--- src/rtl/fetch_ctrl.sv ---
// fetch_ctrl: instruction-fetch sequencer.
// Drives the instruction-memory request, decides when the PC register loads
// (sequential +4 or a branch target), and parks the pipeline on a load-use
// hazard or a fetch timeout.
//
// Ports
//   clk_i        clock, rising edge
//   rst_i        synchronous active-high reset
//   start_i      run enable; low returns to IDLE
//   hazard_i     downstream stall request (load-use)
//   br_taken_i   redirect request, target on br_target_i
//   br_target_i  redirect address
//   pc_i         current PC register value
//   imem_ack_i   memory accepts and returns the word at imem_addr_o
//   imem_req_o   fetch request
//   imem_addr_o  fetch address (always pc_i)
//   pc_next_o    value loaded into the PC register when pc_hold_o=0
//   pc_hold_o    1 = PC register keeps its value
//   flush_o      kills the instruction in IF/ID
//   err_o        sticky fetch-timeout flag
//
// Outputs are combinational decodes of registered state plus current inputs.
module fetch_ctrl #(
  parameter logic [31:0] RESET_PC = 32'h0000_0000,
  parameter int unsigned TIMEOUT  = 15
) (
  input  logic        clk_i,
  input  logic        rst_i,
  input  logic        start_i,
  input  logic        hazard_i,
  input  logic        br_taken_i,
  input  logic [31:0] br_target_i,
  input  logic [31:0] pc_i,
  input  logic        imem_ack_i,
  output logic        imem_req_o,
  output logic [31:0] imem_addr_o,
  output logic [31:0] pc_next_o,
  output logic        pc_hold_o,
  output logic        flush_o,
  output logic        err_o
);

  localparam int unsigned AW = 32;
  localparam int unsigned CW = 8;
  // Last counter value still allowed in WAIT; the next miss enters ERR.
  localparam logic [CW-1:0] CNT_LAST = CW'(TIMEOUT - 1);

  typedef enum logic [2:0] {
    S_IDLE,
    S_FETCH,
    S_WAIT,
    S_HOLD,
    S_ERR
  } state_e;

  state_e          state_q, state_d;
  logic [CW-1:0]   cnt_q, cnt_d;
  logic            pend_q, pend_d;
  logic [AW-1:0]   pend_tgt_q, pend_tgt_d;
  logic [AW-1:0]   pc_inc;

  // Sequential PC; natural 32-bit wrap from FFFF_FFFC to 0.
  assign pc_inc      = pc_i + AW'(4);
  assign imem_addr_o = pc_i;
  assign err_o       = (state_q == S_ERR);

  // State, wait counter and pending-redirect registers.
  always_ff @(posedge clk_i) begin
    if (rst_i) begin
      state_q    <= S_IDLE;
      cnt_q      <= '0;
      pend_q     <= 1'b0;
      pend_tgt_q <= '0;
    end else begin
      state_q    <= state_d;
      cnt_q      <= cnt_d;
      pend_q     <= pend_d;
      pend_tgt_q <= pend_tgt_d;
    end
  end

  // Next-state and output decode.
  always_comb begin
    state_d    = state_q;
    cnt_d      = cnt_q;
    pend_d     = pend_q;
    pend_tgt_d = pend_tgt_q;
    imem_req_o = 1'b0;
    pc_next_o  = RESET_PC;
    pc_hold_o  = 1'b1;
    flush_o    = 1'b0;

    unique case (state_q)
      S_IDLE: begin
        pc_hold_o = 1'b0;
        cnt_d     = '0;
        pend_d    = 1'b0;
        if (start_i) begin
          state_d = S_FETCH;
        end
      end

      S_FETCH, S_WAIT: begin
        imem_req_o = 1'b1;
        if (br_taken_i) begin
          // Redirect wins over ack and hazard; the in-flight fetch is dropped.
          pc_next_o = br_target_i;
          pc_hold_o = 1'b0;
          flush_o   = 1'b1;
          cnt_d     = '0;
          state_d   = S_FETCH;
        end else if (imem_ack_i) begin
          pc_next_o = pc_inc;
          pc_hold_o = 1'b0;
          cnt_d     = '0;
          state_d   = hazard_i ? S_HOLD : S_FETCH;
        end else if (state_q == S_FETCH) begin
          cnt_d   = CW'(1);
          state_d = S_WAIT;
        end else begin
          cnt_d = cnt_q + CW'(1);
          if (cnt_q >= CNT_LAST) begin
            state_d = S_ERR;
          end
        end
        if (!start_i) begin
          state_d = S_IDLE;
          cnt_d   = '0;
        end
      end

      S_HOLD: begin
        if (br_taken_i) begin
          pend_d     = 1'b1;
          pend_tgt_d = br_target_i;
        end
        if (!start_i) begin
          state_d = S_IDLE;
          pend_d  = 1'b0;
        end else if (!hazard_i) begin
          state_d = S_FETCH;
          pend_d  = 1'b0;
          // A redirect arriving on the exit cycle itself is the latest write.
          if (br_taken_i || pend_q) begin
            pc_next_o = br_taken_i ? br_target_i : pend_tgt_q;
            pc_hold_o = 1'b0;
            flush_o   = 1'b1;
          end
        end
      end

      S_ERR: begin
        state_d = S_ERR;
      end

      default: begin
        state_d = S_IDLE;
      end
    endcase

    // Reset cycle presents the idle outputs regardless of state.
    if (rst_i) begin
      imem_req_o = 1'b0;
      pc_hold_o  = 1'b0;
      pc_next_o  = RESET_PC;
      flush_o    = 1'b0;
    end
  end

endmodule

--- config.mk ---
export PLATFORM = asap7
export DESIGN_NAME = fetch_ctrl
export DESIGN_NICKNAME = d
export VERILOG_FILES = /design/src/rtl/fetch_ctrl.sv
export SDC_FILE = /design/constraint.sdc
export NUM_CORES = 1
export LEC_CHECK = 0
export ABC_AREA = 1
export BUFFER_PORTS_ARGS = -buffer_cell BUFx4_ASAP7_75t_R
export CORE_UTILIZATION = 35
export CORNER = WC
export DETAILED_ROUTE_END_ITERATION = 8
export PLACE_DENSITY = 0.58
export REMOVE_ABC_BUFFERS = 1
export SLEW_MARGIN = 20
export SYNTH_ARGS = -nofsm -noshare
export SYNTH_HDL_FRONTEND = slang
export SYNTH_SLANG_ARGS = --single-unit
--- constraint.sdc ---
# times in ps, capacitances in fF
create_clock -name clk_i -period 1100 [get_ports clk_i]
set_input_delay 275 -clock clk_i [delete_from_list [all_inputs] [get_ports clk_i]]
set_output_delay 275 -clock clk_i [all_outputs]
set_load 5 [all_outputs]
======== Word level (Yosys, flattened, before mapping) ========
Cells that the tools add are included.
storage, ports and cells
  bits in registers ....................... 44
  output and inout bits ................... 68
  logic and storage cells ................. 64
operators by class
  add/sub/neg operators ................... 2
  magnitude comparators ................... 1
  eq/ne operators ......................... 8
  muxes and demuxes ....................... 42
  reductions and logical operators ........ 7
operators by type and width
  operator               number
  $mux 32                7
  $pmux 32 s2            1
  $add 32x3->32 const B  1
  $mux 8                 4
  $mux 3                 8
  $mux 1                 16
  $pmux 8 s2             1
  $pmux 3 s4             1
  $add 8x1->8 const B    1
  $ge 8x4->1 const B     1
  $eq 3x2->1 const B     2
  $ne 6x6->1 const B     1
  $ne 4x4->1 const B     1
  $pmux 1 s2             2
  $reduce_bool 2->1      2
  $eq 3x1->1 const B     1
  $eq 3x3->1 const B     1
  $logic_not 3->1        1
  $ne 3x3->1 const B     1
  $pmux 1 s3             1
  $reduce_and 3->1       1
  $mux 2                 1
  $ne 2x2->1 const B     1
  $reduce_and 2->1       1
  other kinds (2)        2

======== Logic depth before layout (Yosys ltp) ========
  word-level depth ........................ 7
  mapped depth ............................ 8
  gate-level depth less buffers ........... 8

======== Worst setup path after synthesis ========
OpenSTA, ideal clock, no wires.
  path kind ............................... in2out
  start point ............................. in pc_i[2]
  end point ............................... out pc_next_o[13]
  arrival ................................. 535.2 ps
  slack ................................... 289.8 ps
  stages .................................. 7
  path buffers ............................ 0
  cell sequence ........................... NAND2x2 > NOR2x1 > NAND2x2 > NOR2x1 > XOR2x2 > AOI21x1 > OAI21x1
between the ends
  word-level cells in the longest chain between the ends .. 5
ends and longest elaborated chain
  item             RTL line  text
  start, declared  33        input logic [31:0] pc_i,
  $add 32x3->32    63        assign pc_inc = pc_i + AW'(4);
  $mux 32          112       end else if (imem_ack_i) begin
  $mux 32          105       if (br_taken_i) begin
  $pmux 32 s2      93        unique case (state_q)
  $mux 32          162       if (rst_i) begin
  end, declared    37        output logic [31:0] pc_next_o,
No other way between the ends.

======== Final worst setup path ========
  start point ............................. in br_taken_i
  end point ............................... out pc_next_o[6]
between the ends
  word-level cells in the longest chain between the ends .. 6
  elaborated cells between the ends (all ways) .. 8
  classes of those cells .................. 7 x mux; 1 x reduce/logical
ends and longest elaborated chain
  item                                                RTL line  text
  start, declared                                     31        input logic br_taken_i,
  $mux 32 / $logic_or 1x1->1 (equally long branches)  n/a
  $mux 32                                             144       if (br_taken_i || pend_q) begin
  $mux 32                                             140       end else if (!hazard_i) begin
  $mux 32                                             137       if (!start_i) begin
  $pmux 32 s2 (*)                                     93
  $mux 32 (*)                                         162
Every way passes the cells marked *; elsewhere a longest branch is shown, timed or not.

==> results.sh <==
export IMPL_drv_slew=0
export IMPL_core_region_area_um2=184
export IMPL_relSlewSlack_pct=28.1
export IMPL_rsz0062_at_grt="false"
export IMPL_io_pins=138
export IMPL_clockPowerShare_pct=24.2
export IMPL_critical_path_arrival_ps=669
export IMPL_area_growth_pct=20.1
export IMPL_clk_latency_ps=90
export IMPL_syn_area_per_cell_um2=0.105
export IMPL_power_density_mw_per_mm2=1230
export IMPL_intPower_uw=60.8
export IMPL_drt_iter0_markers=69
export IMPL_first_pass_iters=3
export IMPL_via_count=5342
export IMPL_power_frac_comb_pct=36.5
export IMPL_port_buffers=137
export IMPL_n_antenna_cell=0
export IMPL_period_share_pct=85.9
export IMPL_yosys_top_cells_area="DFFHQNx1 (20%), OA21x2 (11%), NAND2x1 (11%)"
export IMPL_clock_sinks=44
export IMPL_grt_max_degree=36
export IMPL_cts_resized=0
export IMPL_cts_buffers=5
export IMPL_wl_um=1670
export IMPL_swShare_pct=35.7
export IMPL_die_h_um=15.7
export IMPL_cp_required_ps=825
export IMPL_post_route_min_period_ps=944
export IMPL_path_class="primary input to primary output"
export IMPL_grt_overflow=0
export IMPL_ys_seq_area_share_pct=19.6
export IMPL_num_rows=50
export IMPL_synth_cell_types=31
export IMPL_worst_slew_pin_slew_ps=230
export IMPL_skew_ps=7.76
export IMPL_syn_instance_count=620
export IMPL_start_util_pct=35.6
export IMPL_cts_tree="done"
export IMPL_cts_buffer_depth=2
export IMPL_grt_pass1_vias=5289
export IMPL_dpl_instance_area_um2=77.6
export IMPL_synth_top_cell_area_share_pct=19.6
export IMPL_synthTopCellsByCount="NAND2x1 (82), INVx1 (76), OA21x2 (73), BUFx2 (54), AO21x1 (52)"
export IMPL_hold_buffers=0
export IMPL_yosys_register_bits=44
export IMPL_synth_area_leader_cell="DFFHQNx1"
export IMPL_dp_cells=799
export IMPL_synthArstFlopShare_pct=0
export IMPL_drc=0
export IMPL_dieArea_um2=245
export IMPL_end_kind="primary output"
export IMPL_setup_ws_ps=156
export IMPL_fin_tns_setup_ps=0
export IMPL_drv_cap=0
export IMPL_critPathMaxFanout=26
export IMPL_peakVddDrop_v=0.000524
export IMPL_grt_pass1_wl_um=2630
export IMPL_drive_gt1_share_pct=41.4
export IMPL_routedWlPerCell_um=2.07
export IMPL_hpwl_um=1300
export IMPL_instances_no_fill=807
export IMPL_viasPerCell=6.62
export IMPL_whs_ps=77.4
export IMPL_yosysMostFrequentCell="NAND2x1"
export IMPL_die_w_um=15.7
export IMPL_setup_viol=0
export IMPL_synth_warnings=1
export IMPL_synth_area_um2=65.3
export IMPL_gp_congestion=0.553
export IMPL_hold_violations=0
export IMPL_pre_cts_slack_ps=160
export IMPL_critPathLaunchType="primary input"
export IMPL_power_switching_uw=34.3
export IMPL_cts_setup_buffers=0
export IMPL_ant_nets=0
export IMPL_nets=776
export IMPL_synth_ff_type="DFFHQNx1"
export IMPL_h_tree_depth=2
export IMPL_status="finished, final reports clean"
export IMPL_min_path_type="flop to flop"
export IMPL_clkSlewWorstSetupHoldPaths_ps=49
export IMPL_leakagePower_uw=1.07
export IMPL_cts_root_buffer="BUFx4"
export IMPL_grt_usage_pct=8.35
export IMPL_sequentialPowerShare_pct=39.3
export IMPL_final_area_um2=78.5
export IMPL_fmax_mhz=1060
## final timing paths
kind / cells past startpoint / to / slack (ps) / from
max: 7 / pc_next_o[6] / 156 / br_taken_i
min: 1 / pend_tgt_q[5] / 77 / pend_tgt_q[5]
max reg2reg: 8 / state_q[0] / 511 / state_q[1]
min reg2reg: 1 / pend_tgt_q[5] / 77 / pend_tgt_q[5]
## per-layer routing
layer	wire length, um	track usage [%]	vias up
M3	781	16.7	276
M5	62	2.08	0
M1	-	-	2158
M4	125	2.48	71
M6	0	0	0
M2	701	19.2	2837
M7	0	0	-
## cells by family after synthesis
family / count (synthesis) / share of synthesized area [%]
and+or+nand+nor: 219 / 32.3
AOI/OAI and AO/OA: 211 / 34.1
buffers and inverters: 143 / 13.2
DFF: 44 / 19.6
xor gates and xnor gates: 3 / 0.736
## sequential cells by signal, summed over array words and instances (netlist names)
signal / flops
pend_q: 1
cnt_q: 8
state_q: 3
pend_tgt_q: 32
## final cells by class
| type | instances | area (um^2) |
|---|---|---|
| fillers | 1021 | 105 |
| multi-input cells | 433 | 43.9 |
| repair buffers | 142 | 14.4 |
| well taps | 100 | 2.92 |
| inverters | 80 | 3.62 |
| clock inverters | 3 | 0.335 |
| clock buffers | 5 | 0.510 |
| flip-flops and latches | 44 | 12.8 |
## cells in the final DEF, fill, tap and decap left out, types with 2 or more instances in the layout
cell type  synthesis  routed
NOR2x2             4       4
OR2x2              3       3
OA21x2            73      73
DFFHQNx1          44      44
AO21x1            52      52
AND2x2            41      41
AO32x1             4       4
OR3x1              9       9
NAND2x2            8       8
XOR2x2             3       3
OAI22x1            5       5
NOR3x1             8       8
AOI21x1           45      45
NAND2x1           82      82
INVx1             76      74
INVx2              3       5
NOR2x1            43      43
AND3x1             9       9
AO22x2             2       2
OAI21x1           26      26
INVx6              0       2
OA211x2            2       2
BUFx4              0     142
AND4x1             3       3
BUFx2             54       4
NAND3x1            8       8
## power by group through the flow
stage	registers (uW)	logic (uW)	clock network (uW)
after global placement	39.5	35.2	0
after floorplan	39.4	17.9	0
after detailed placement	39.5	35.3	0
after CTS	37.8	35.4	23.8
final	37.8	35.1	23.3
after global routing	37.8	36.7	24.7
## per-stage QoR
step	util (%)	total power, uW
2_1_floorplan	-	57.3
6_report	42.7	96.2
4_1_cts	42.7	96.9
3_5_place_dp	42.2	74.7
3_3_place_gp	42.2	74.7
5_1_grt	42.7	99.2
## worst max-delay path: stages
cell,delay [ps]
BUFx4,55
OA211x2,63
AND3x1,38
BUFx3,79
INVx2,58
OAI22x1,30
BUFx4,53
Power figures use the tool's default switching activity.
